==> src/rtl/decoder_2to4_stream.sv <==
// Registered 2-to-4 one-hot decoder behind a DEPTH-entry FIFO with valid/ready
// handshakes on both sides and four saturating per-line hit counters.
module decoder_2to4_stream #(
    parameter int DEPTH = 4,
    parameter int CNT_W = 8
) (
    input  logic                   clk,
    input  logic                   rst_n,
    input  logic [1:0]             x,
    input  logic                   en,
    input  logic                   in_valid,
    output logic                   in_ready,
    output logic [3:0]             y,
    output logic                   out_valid,
    input  logic                   out_ready,
    output logic [$clog2(DEPTH):0] lvl,
    input  logic [1:0]             cnt_sel,
    output logic [CNT_W-1:0]       cnt,
    input  logic                   clr_cnt
);
    localparam int PTR_W = $clog2(DEPTH);
    localparam int LVL_W = PTR_W + 1;
    localparam logic [CNT_W-1:0] CNT_MAX = '1;

    function automatic logic [CNT_W-1:0] sat_inc(input logic [CNT_W-1:0] v);
        return (v == CNT_MAX) ? v : v + CNT_W'(1);
    endfunction

    function automatic logic [3:0] onehot(input logic e, input logic [1:0] c);
        return e ? (4'b0001 << c) : 4'b0000;
    endfunction

    logic [2:0]       entry_p0 [DEPTH];
    logic [PTR_W-1:0] wr_ptr;
    logic [PTR_W-1:0] rd_ptr;
    logic [LVL_W-1:0] lvl_r;
    logic [CNT_W-1:0] cnt_r [4];

    logic       full;
    logic       empty;
    logic       push;
    logic       pop;
    logic       vld_p1;
    logic [2:0] head_p1;

    assign full     = (lvl_r == LVL_W'(DEPTH));
    assign empty    = (lvl_r == '0);
    assign in_ready = !full && rst_n;
    assign push     = in_valid && in_ready;
    assign pop      = vld_p1 && out_ready;

    // Input stage: capture {en, x} into the FIFO slot under the write pointer.
    always_ff @(posedge clk) begin
        if (push) begin
            entry_p0[wr_ptr] <= {en, x};
        end
    end

    always_ff @(posedge clk) begin
        if (!rst_n) begin
            wr_ptr <= '0;
            rd_ptr <= '0;
            lvl_r  <= '0;
        end else begin
            if (push) begin
                wr_ptr <= wr_ptr + PTR_W'(1);
            end
            if (pop) begin
                rd_ptr <= rd_ptr + PTR_W'(1);
            end
            case ({push, pop})
                2'b10:   lvl_r <= lvl_r + LVL_W'(1);
                2'b01:   lvl_r <= lvl_r - LVL_W'(1);
                default: lvl_r <= lvl_r;
            endcase
        end
    end

    // Output stage: head entry decoded straight from registered state.
    assign vld_p1    = !empty;
    assign head_p1   = entry_p0[rd_ptr];
    assign out_valid = vld_p1;
    assign y         = vld_p1 ? onehot(head_p1[2], head_p1[1:0]) : 4'b0000;
    assign lvl       = lvl_r;

    // A clear wins over an increment landing on the same edge.
    always_ff @(posedge clk) begin
        if (!rst_n || clr_cnt) begin
            for (int i = 0; i < 4; i++) begin
                cnt_r[i] <= '0;
            end
        end else if (pop && head_p1[2]) begin
            cnt_r[head_p1[1:0]] <= sat_inc(cnt_r[head_p1[1:0]]);
        end
    end

    assign cnt = cnt_r[cnt_sel];

endmodule
==> config.mk <==
export PLATFORM = asap7
export DESIGN_NAME = decoder_2to4_stream
export DESIGN_NICKNAME = d
export VERILOG_FILES = /design/src/rtl/decoder_2to4_stream.sv
export SDC_FILE = /design/constraint.sdc
export NUM_CORES = 1
export LEC_CHECK = 0
export BUFFER_PORTS_ARGS = -buffer_cell BUFx2_ASAP7_75t_R
export CORE_MARGIN = 0.5
export CORE_UTILIZATION = 40
export CORNER = WC
export DETAILED_ROUTE_END_ITERATION = 16
export MAX_ROUTING_LAYER = M5
export PLACE_DENSITY = 0.57
export SLEW_MARGIN = 20
export SYNTH_ARGS = -nofsm -noshare
export SYNTH_HDL_FRONTEND = slang
export SYNTH_SLANG_ARGS = --single-unit
==> constraint.sdc <==
# times in ps, capacitances in fF
create_clock -name clk -period 820 [get_ports clk]
set_input_delay 123 -clock clk [delete_from_list [all_inputs] [get_ports clk]]
set_output_delay 123 -clock clk [all_outputs]
set_load 10 [all_outputs]
==> results.yml, run 1 <==
outcome:
  status: "finished clean"
floorplanning:
  fp_rows: 39
  die_width_um: 11.77
  floorplan.die.height_um: 11.77
  initial_core_util: 0.4119
  die-area_um2: 138.5
  ios: 27
  core-area_um2: 112.6
final_layout:
  n_antenna_cell: 0
  finalCoreUtilization: 0.4394
  share_of_layout_cells_above_drive_strength_1: 0.3415
  multiInputGateArea_um2: 26.80
  mostFrequentLayoutCell: "DFFHQNx1_ASAP7_75t_R"
  mostFrequentLayoutCells: "DFFHQNx1_ASAP7_75t_R, INVx1_ASAP7_75t_R, AO21x1_ASAP7_75t_R, BUFx2_ASAP7_75t_R, NOR2x1_ASAP7_75t_R"
  areaGrowthSynthToFinish_pct: 6.664
  final_net_count: 378
  layout.cell_area.non_filler_um2: 49.47
  fillers: 571
  ff_latch_area_um2: 15.45
worst_setup_path:
  max_stage_delay_ps: 107
  worstPathRequired_ps: 697
  regToRegSetupSlack_ps: 96
  worst-setup-path-type: "flop to output pin"
  cp_common_cell: "BUFx2_ASAP7_75t_R"
  worst_ep_arrival_time_ps: 609
  startpoint_type: "flop"
  critPathSlowestCell: "DFFHQNx1_ASAP7_75t_R"
  timing.critical_path.to_type: "output pin"
  crit_path_cell_trace: "INVx1 > OA211x2 > NOR2x1 > BUFx2 > AND3x1 > BUFx2"
  worst-path-max-fanout: 18
sta:
  fin_setup_tns_ps: 0
  rsz0062_at_grt: "false"
  max_slew_margin: 0.3267
  min_period_ps: 732.1
  fin_crit_sh: 0.8928
  clock-skew-final_ps: 7.423
  worst_margin_pin_slew_ps: 215.5
  finalSetupViolations: 0
  final-max-slew-violation-count: 0
  hold_viol_final: 0
  worst_setup_slack_final_ps: 87.90
  max_freq_ghz: 1.366
yosys:
  synth-warning-count: 1
  synth_seq_area_share: 0.3332
  ys_types: 30
  synthesis.instances: 354
  ys_async_sr_fraction: 0
  synthFlopType: "DFFHQNx1_ASAP7_75t_R"
  ys_ff_latch: 53
  synthesis.nets: 364
  synthesis.area_per_instance_um2: 0.1310
  netlist_area_um2: 46.38
cts:
  tritoncts: "done"
  postCtsResizedCells: 0
  max-clock-path-buffers: 2
  cts-root-buf: "BUFx4_ASAP7_75t_R"
  cts_setup_buffers: 0
  clock_latency_late_sink_ps: 89
  cts-buffers-inserted: 5
  numClockSinks: 53
  clkTransAtPathRegs_ps: 51
  cts-hold-fix-buffers: 0
  h-tree-depth: 2
power:
  design_power_total_mw: 0.1870
  leakagePower_nw: 574.3
  peak_supply_drop_mv: 1.053
  p_per_area_nw_per_um2: 3779
drt:
  drtIter0Drc: 77
  postRouteAntennaNets: 0
  detail_route.first_pass.iterations: 4
  routed-via-count: 3128
  drt-total-wl_um: 894
  wire_per_inst_um: 2.000
  vias_per_cell: 6.998
  route.detailed.drc: 0
global_routing:
  grt_first_pass_wirelength_mm: 1.421
  grt-ovfl-total: 0
  grt_usage: 0.1061
  vias_in_the_first_global_route: 2913
  maximum_number_of_pins_on_one_net_before_global_route_repair: 33
placement:
  numPortBuffers: 26
  dp_slack_ps: 112.8
  place_congestion: 0.6092
  place_hpwl_um: 653.2
  postPlaceCellArea_um2: 48.64
min_path:
  worstHoldPathType: "input port to flop"
job:
  timing.max_cap.violations: 0
## flip-flops by register name, indices dropped and copies added, names as in the netlist, named ones only
signal    count
cnt_r        32
entry_p0     12
lvl           3
rd_ptr        2
wr_ptr        2
## synth_stat cells (3+ instances only)
master	instances	area share
AND2x2_ASAP7_75t_R	21	0.040
AND3x1_ASAP7_75t_R	14	0.026
AO211x2_ASAP7_75t_R	15	0.075
AO21x1_ASAP7_75t_R	32	0.060
AO221x1_ASAP7_75t_R	8	0.025
AO22x1_ASAP7_75t_R	3	0.0085
AOI21x1_ASAP7_75t_R	4	0.010
BUFx2_ASAP7_75t_R	13	0.020
BUFx3_ASAP7_75t_R	3	0.0057
BUFx6f_ASAP7_75t_R	6	0.019
DFFHQNx1_ASAP7_75t_R	53	0.33
INVx1_ASAP7_75t_R	44	0.041
NAND2x1_ASAP7_75t_R	23	0.043
NOR2x1_ASAP7_75t_R	25	0.047
OA211x2_ASAP7_75t_R	14	0.035
OA21x2_ASAP7_75t_R	24	0.053
OAI22x1_ASAP7_75t_R	24	0.075
OR3x1_ASAP7_75t_R	4	0.0075
OR5x1_ASAP7_75t_R	3	0.0075
XNOR2x2_ASAP7_75t_R	6	0.021
## final timing paths
check | startpoint | endpoint | cells past startpoint
worst max register to register | flop | cnt_r[0][2] | 9
worst min register to register | cnt_r[3][6] | cnt_r[3][6] | 1
worst max-delay path | flop | y[0] | 6
worst min-delay path | x[0] | entry_p0[2][0] | 2
## through the flow
stage	cells	hold slack [ps]
final	447	65.53
after global routing	447	64.55
after CTS	447	66.66
after detailed placement	439	83.14
after global placement	439	84.71
after floorplan	354	80.38
## final cells by class
| class | count | share of cell area |
|---|---|---|
| multi-input cells | 234 | 0.5417 |
| well taps | 78 | 0.04598 |
| clock buffers | 5 | 0.01032 |
| inverters | 44 | 0.03890 |
| repair buffers | 30 | 0.04421 |
| clock inverters | 3 | 0.006484 |
| flip-flops and latches | 53 | 0.3124 |
## routing by layer
| metal | global-route usage | wire (µm) | share of wire |
|---|---|---|---|
| M3 | 0.1676 | 439 | 0.49 |
| M2 | 0.1965 | 384 | 0.43 |
| M7 | - | 0 | 0 |
| M6 | - | 0 | 0 |
| M5 | 0.01632 | 16 | 0.018 |
| M4 | 0.01523 | 53 | 0.059 |
## power by group
part | total, mW | switching, mW | internal [mW]
combinational | 0.0828 | 0.0447 | 0.0377
sequential | 0.0716 | 0.00402 | 0.0674
clock | 0.0326 | 0.0218 | 0.0108
total | 0.187 | 0.0704 | 0.116
## critical path: cells and delay by family, from the launching register on
kind            cells  cell delay [ps]
simple gates        2              134
compound gates      1              100
buf+inv             3              173
flops               1              107
## cells by family (layout without fill, tap and decap cells)
family | Yosys count | in the layout | share of synthesized area
flops | 53 | 53 | 0.3332
simple gates | 98 | 98 | 0.1943
buf+inv | 67 | 82 | 0.08897
compound gates | 130 | 130 | 0.3628
xor+xnor | 6 | 6 | 0.02075
Power figures use the tool's default switching activity.
==> run 2: changes to the inputs <==
==> config.mk (replaced) <==
export PLATFORM = asap7
export DESIGN_NAME = decoder_2to4_stream
export DESIGN_NICKNAME = d
export VERILOG_FILES = /design/src/rtl/decoder_2to4_stream.sv
export SDC_FILE = /design/constraint.sdc
export NUM_CORES = 1
export LEC_CHECK = 0
export CORE_MARGIN = 0.5
export CORE_UTILIZATION = 40
export CORNER = WC
export CTS_BUF_LIST = BUFx2_ASAP7_75t_R BUFx4_ASAP7_75t_R BUFx8_ASAP7_75t_R
export DETAILED_ROUTE_END_ITERATION = 16
export DONT_BUFFER_PORTS = 1
export MAX_ROUTING_LAYER = M5
export PLACE_DENSITY = 0.55
export SYNTH_ARGS = -nofsm -noshare
export SYNTH_HDL_FRONTEND = slang
export SYNTH_SLANG_ARGS = --single-unit
==> results.yml, run 2 (synthesis gave the netlist of run 1 again) <==
worst_setup_path:
  worst_ep_arrival_time_ps: 619
  startpoint_type: "flop"
  worst-path-max-fanout: 18
  worstPathRequired_ps: 697
  worst-setup-path-type: "flop to output pin"
  timing.critical_path.to_type: "output pin"
  reg2reg_depth: 9
global_routing:
  grt_usage: 0.1057
  grt_first_pass_wirelength_mm: 1.373
  grt-ovfl-total: 0
  vias_in_the_first_global_route: 2769
  maximum_number_of_pins_on_one_net_before_global_route_repair: 33
job:
  timing.max_cap.violations: 0
outcome:
  status: "finished clean"
cts:
  cts_setup_buffers: 0
  cts-hold-fix-buffers: 0
  max-clock-path-buffers: 2
  cts-buffers-inserted: 5
  numClockSinks: 53
  cts-root-buf: "BUFx4_ASAP7_75t_R"
  clkTransAtPathRegs_ps: 48
  tritoncts: "done"
  postCtsResizedCells: 0
  h-tree-depth: 2
  clock_latency_late_sink_ps: 90
drt:
  wire_per_inst_um: 2.081
  drt-total-wl_um: 878
  detail_route.first_pass.iterations: 4
  route.detailed.drc: 0
  postRouteAntennaNets: 0
  routed-via-count: 2989
  drtIter0Drc: 35
  vias_per_cell: 7.083
power:
  peak_supply_drop_mv: 1.735
  design_power_total_mw: 0.1831
  leakagePower_nw: 538.4
  p_per_area_nw_per_um2: 3827
sta:
  clock-skew-final_ps: 6.798
  min_period_ps: 742.3
  finalSetupViolations: 0
  fin_crit_sh: 0.9052
  fin_setup_tns_ps: 0
  rsz0062_at_grt: "false"
  final-max-slew-violation-count: 0
  max_slew_margin: 0.3381
  worst_margin_pin_slew_ps: 211.8
  max_freq_ghz: 1.347
  hold_viol_final: 0
final_layout:
  final_net_count: 353
  n_antenna_cell: 0
  registers.top_by_ff_count: "cnt_r"
  share_of_layout_cells_above_drive_strength_1: 0.2936
  finalCoreUtilization: 0.4249
  mostFrequentLayoutCells: "DFFHQNx1_ASAP7_75t_R, INVx1_ASAP7_75t_R, AO21x1_ASAP7_75t_R, NOR2x1_ASAP7_75t_R"
  largest_reg_flops: 32
  mostFrequentLayoutCell: "DFFHQNx1_ASAP7_75t_R"
  areaGrowthSynthToFinish_pct: 3.144
min_path:
  worstHoldPathCells: 1
  worstHoldPathType: "input port to flop"
floorplanning:
  ios: 27
  fp_rows: 39
  die_width_um: 11.77
  die-area_um2: 138.5
  floorplan.die.height_um: 11.77
  initial_core_util: 0.4119
  core-area_um2: 112.6
placement:
  place_congestion: 0.5720
  numPortBuffers: 0
  place_hpwl_um: 631.2
==> run 2: changes by cell type in the layout (fill, tap and decap cells not counted), sizes merged <==
cell     change
CKINVDC      +1
INV          -1
BUF         -25
==> run 2: final cells by class <==
cell class,count,area (µm²)
tap,78,2.274
inverter,44,1.925
fill,552,64.75
clock buffer,5,0.5103
sequential,53,15.45
timing repair buffer,5,0.3645
clock inverter,3,0.5103
multi-input combinational,234,26.80
==> run 2: power breakdown <==
part	total (mW)	leakage, nW	switching, mW	internal (mW)
clock	0.0319	13.3	0.0212	0.0107
sequential	0.0715	140	0.00397	0.0674
combinational	0.0797	385	0.0433	0.0360
total	0.183	538	0.0684	0.114
==> run 2: final timing paths <==
kind | startpoint | end | slack, ps
min reg2reg | cnt_r[3][0] | cnt_r[3][0] | 83
min | rst_n | wr_ptr[1] | 26
max | flop | y[2] | 78
max reg2reg | flop | cnt_r[0][2] | 87
==> run 2: critical path: stages (launching register included) <==
cell and delay, ps:
DFFHQNx1_ASAP7_75t_R 118, NAND2x1_ASAP7_75t_R 21, OA211x2_ASAP7_75t_R 94, NOR2x1_ASAP7_75t_R 94, BUFx2_ASAP7_75t_R 83, AND3x1_ASAP7_75t_R 114
==> run 2: through the flow <==
step / std cells / hold slack, ps / worst slack (ps) / cell area (µm²)
after global placement: 414 / 83.65 / 108.0 / 46.82
after CTS: 422 / 22.31 / 74.36 / 47.84
after detailed placement: 414 / 83.39 / 95.12 / 46.82
final: 422 / 25.81 / 77.70 / 47.84
after global routing: 422 / 17.82 / 55.47 / 47.84
after floorplan: 354 / 80.38 / 204.4 / 46.38
==> run 2: layer usage <==
layer  up-vias  global-route usage  routed length [µm]
M1        1209                   -                   -
M2        1638              0.1865                 381
M3         116              0.1585                 418
M4          26             0.03075                  53
M5           0             0.02206                  24
M6           0                   -                   0
M7           -                   -                   0
==> run 3: changes to the inputs <==
--- a/config.mk
+++ b/config.mk
@@ -5,6 +5,7 @@
 export SDC_FILE = /design/constraint.sdc
 export NUM_CORES = 1
 export LEC_CHECK = 0
+export ABC_AREA = 1
 export CORE_MARGIN = 0.5
 export CORE_UTILIZATION = 40
 export CORNER = WC
==> results.yml, run 3 <==
outcome:
  status: "finished clean"
drt:
  detail_route.first_pass.iterations: 2
  wire_per_inst_um: 1.955
  route.detailed.drc: 0
  vias_per_cell: 6.507
  postRouteAntennaNets: 0
  routed-via-count: 3325
  drt-total-wl_um: 999
  drtIter0Drc: 51
yosys:
  ys_types: 29
  synthesis.nets: 445
  ys_async_sr_fraction: 0
  most_common_cell_in_the_netlist: "OAI21x1_ASAP7_75t_R"
  ys_ff_latch: 53
  synth_largest_area_cell: "DFFHQNx1_ASAP7_75t_R"
  synthesis.area_per_instance_um2: 0.1173
  synth_seq_area_share: 0.3029
  synth-warning-count: 1
  synthFlopType: "DFFHQNx1_ASAP7_75t_R"
  synth_top_area_share: 0.3029
  netlist_area_um2: 51.03
  most_frequent_cells_after_synthesis: "OAI21x1_ASAP7_75t_R, INVx1_ASAP7_75t_R, NAND2x1_ASAP7_75t_R, DFFHQNx1_ASAP7_75t_R, NOR2x1_ASAP7_75t_R"
  post_synth_main_area_contributors: "DFFHQNx1_ASAP7_75t_R, OAI21x1_ASAP7_75t_R, NAND2x1_ASAP7_75t_R, NOR2x1_ASAP7_75t_R, AO21x1_ASAP7_75t_R"
  synthesis.instances: 435
job:
  timing.max_cap.violations: 0
power:
  power.share.clock: 0.172
  internal_power_mw: 0.09863
  p_seq_frac: 0.435
  peak_supply_drop_mv: 1.364
  switching_share: 0.4399
  p_per_area_nw_per_um2: 3366
  power.switching_mw: 0.07793
  leakagePower_nw: 605.9
  pwr-share-comb: 0.393
final_layout:
  largest_reg_flops: 32
  mostFrequentLayoutCells: "OAI21x1_ASAP7_75t_R, INVx1_ASAP7_75t_R, NAND2x1_ASAP7_75t_R, NOR2x1_ASAP7_75t_R, DFFHQNx1_ASAP7_75t_R"
  finalNonFillerCells: 511
  mostFrequentLayoutCell: "OAI21x1_ASAP7_75t_R"
  final_net_count: 438
  layout.cell_area.non_filler_um2: 52.63
  registers.top_by_ff_count: "cnt_r"
  share_of_layout_cells_above_drive_strength_1: 0.1166
  areaGrowthSynthToFinish_pct: 3.143
  fillers: 688
  n_antenna_cell: 0
floorplanning:
  ios: 27
  floorplan.die.height_um: 12.29
  fp_rows: 41
  die_width_um: 12.29
  core-area_um2: 124.3
  initial_core_util: 0.4104
  die-area_um2: 151.1
cts:
  h-tree-depth: 2
  cts_setup_buffers: 0
  cts-buffers-inserted: 5
  clock_latency_late_sink_ps: 90
  cts-root-buf: "BUFx4_ASAP7_75t_R"
  clkTransAtPathRegs_ps: 47
  max-clock-path-buffers: 2
  numClockSinks: 53
  postCtsResizedCells: 0
  tritoncts: "done"
  cts-hold-fix-buffers: 0
worst_setup_path:
  worstPathRequired_ps: 697
  critPathSlowestCell: "DFFHQNx1_ASAP7_75t_R"
  rr_startpoint: "lvl[0]"
  regToRegSetupSlack_ps: 156
  worstSetupPathDepth: 8
  cpLargestDelayFamily: "simple AND/OR/NAND/NOR gates"
  crit_path_buffers_inverters: 3
  timing.critical_path.to_type: "output pin"
  startpoint_type: "flop"
  max_stage_delay_ps: 94
  crit_path_cell_trace: "BUFx2 > NOR2x2 > INVx2 > AOI21x1 > NOR2x2 > NOR2x1 > INVx1 > NOR2x1"
  reg2reg_depth: 11
  worst-path-max-fanout: 11
  worst-setup-path-type: "flop to output pin"
  rr_endpoint: "cnt_r[2][3]"
  timing.critical_path.to: "y[1]"
  worst_ep_arrival_time_ps: 620
placement:
  postPlaceCellArea_um2: 51.92
  post-place-cells: 503
  numPortBuffers: 0
  dp_slack_ps: 161.3
  place_congestion: 0.5919
  place_hpwl_um: 725.6
sta:
  worst_margin_pin_slew_ps: 194.0
  min_period_ps: 742.5
  fin_crit_sh: 0.9055
  final-max-slew-violation-count: 0
  clock-skew-final_ps: 6.373
  whs_ps: 25.16
  max_freq_ghz: 1.347
  finalSetupViolations: 0
  hold_viol_final: 0
  max_slew_margin: 0.3937
  fin_setup_tns_ps: 0
  rsz0062_at_grt: "false"
  worst_setup_slack_final_ps: 77.48
global_routing:
  grt_usage: 0.1109
  vias_in_the_first_global_route: 3180
  grt_first_pass_wirelength_mm: 1.580
  grt-ovfl-total: 0
  maximum_number_of_pins_on_one_net_before_global_route_repair: 18
min_path:
  worstHoldPathType: "input port to flop"
## run 3: cell types whose count changed after synthesis, moves of 12 or more
cell,before,now
OA21x2_ASAP7_75t_R,24,3
OA211x2_ASAP7_75t_R,14,0
NOR2x2_ASAP7_75t_R,0,12
AND2x2_ASAP7_75t_R,21,5
NAND2x1_ASAP7_75t_R,23,55
AO211x2_ASAP7_75t_R,15,0
NOR2x1_ASAP7_75t_R,25,53
AO21x1_ASAP7_75t_R,32,51
INVx1_ASAP7_75t_R,44,59
OAI22x1_ASAP7_75t_R,24,1
OAI21x1_ASAP7_75t_R,2,72
AOI21x1_ASAP7_75t_R,4,18
## run 3: stage by stage
| stage | utilization | power (mW) |
|---|---|---|
| after floorplan | - | 0.1469 |
| after global placement | 0.4176 | 0.1494 |
| after detailed placement | 0.4176 | 0.1497 |
| after CTS | 0.4233 | 0.1785 |
| after global routing | 0.4233 | 0.1839 |
| final | 0.4233 | 0.1772 |
## run 3: cell type report
| type | instances | area (µm²) | area share |
|---|---|---|---|
| Timing Repair Buffer | 3 | 0.2187 | 0.004155 |
| Clock inverter | 3 | 0.2041 | 0.003878 |
| Clock buffer | 5 | 0.5103 | 0.009695 |
| Inverter | 65 | 2.974 | 0.05651 |
| Multi-Input combinational cell | 300 | 30.88 | 0.5867 |
| Tap cell | 82 | 2.391 | 0.04543 |
| Sequential cell | 53 | 15.45 | 0.2936 |
## run 3: logic make-up after synthesis
| kind of cell | count (synthesis) | share of synthesized area |
|---|---|---|
| compound gates | 148 | 0.3111 |
| xor+xnor | 2 | 0.006286 |
| buf+inv | 82 | 0.09200 |
| flops | 53 | 0.3029 |
| simple gates | 150 | 0.2877 |
## run 3: how the worst min path moves through the flow
stage	start	to	slack (ps)	cells past startpoint
after detailed placement	rd_ptr[1]	rd_ptr[1]	103	2
after global routing	rst_n	flop	18	1
after CTS	rst_n	lvl[0]	21	2
after floorplan	rd_ptr[1]	flop	98	2
after global placement	rd_ptr[1]	rd_ptr[1]	103	2
final	rst_n	flop	25	1
## run 3: power by group through the flow
stage	clock network, mW	logic (mW)	registers, mW
5_1_grt	0.0333	0.0731	0.0776
4_1_cts	0.0313	0.0701	0.0771
6_report	0.0305	0.0696	0.0771
3_3_place_gp	0	0.0697	0.0798
2_1_floorplan	0	0.0682	0.0787
3_5_place_dp	0	0.0699	0.0797
## run 3: layer usage
layer	track usage	vias up	wire length, µm
M1	-	1376	-
M2	0.1999	1851	441
M3	0.1712	76	486
M4	0.02743	22	53
M5	0.01610	0	17
M6	-	0	0
M7	-	-	0
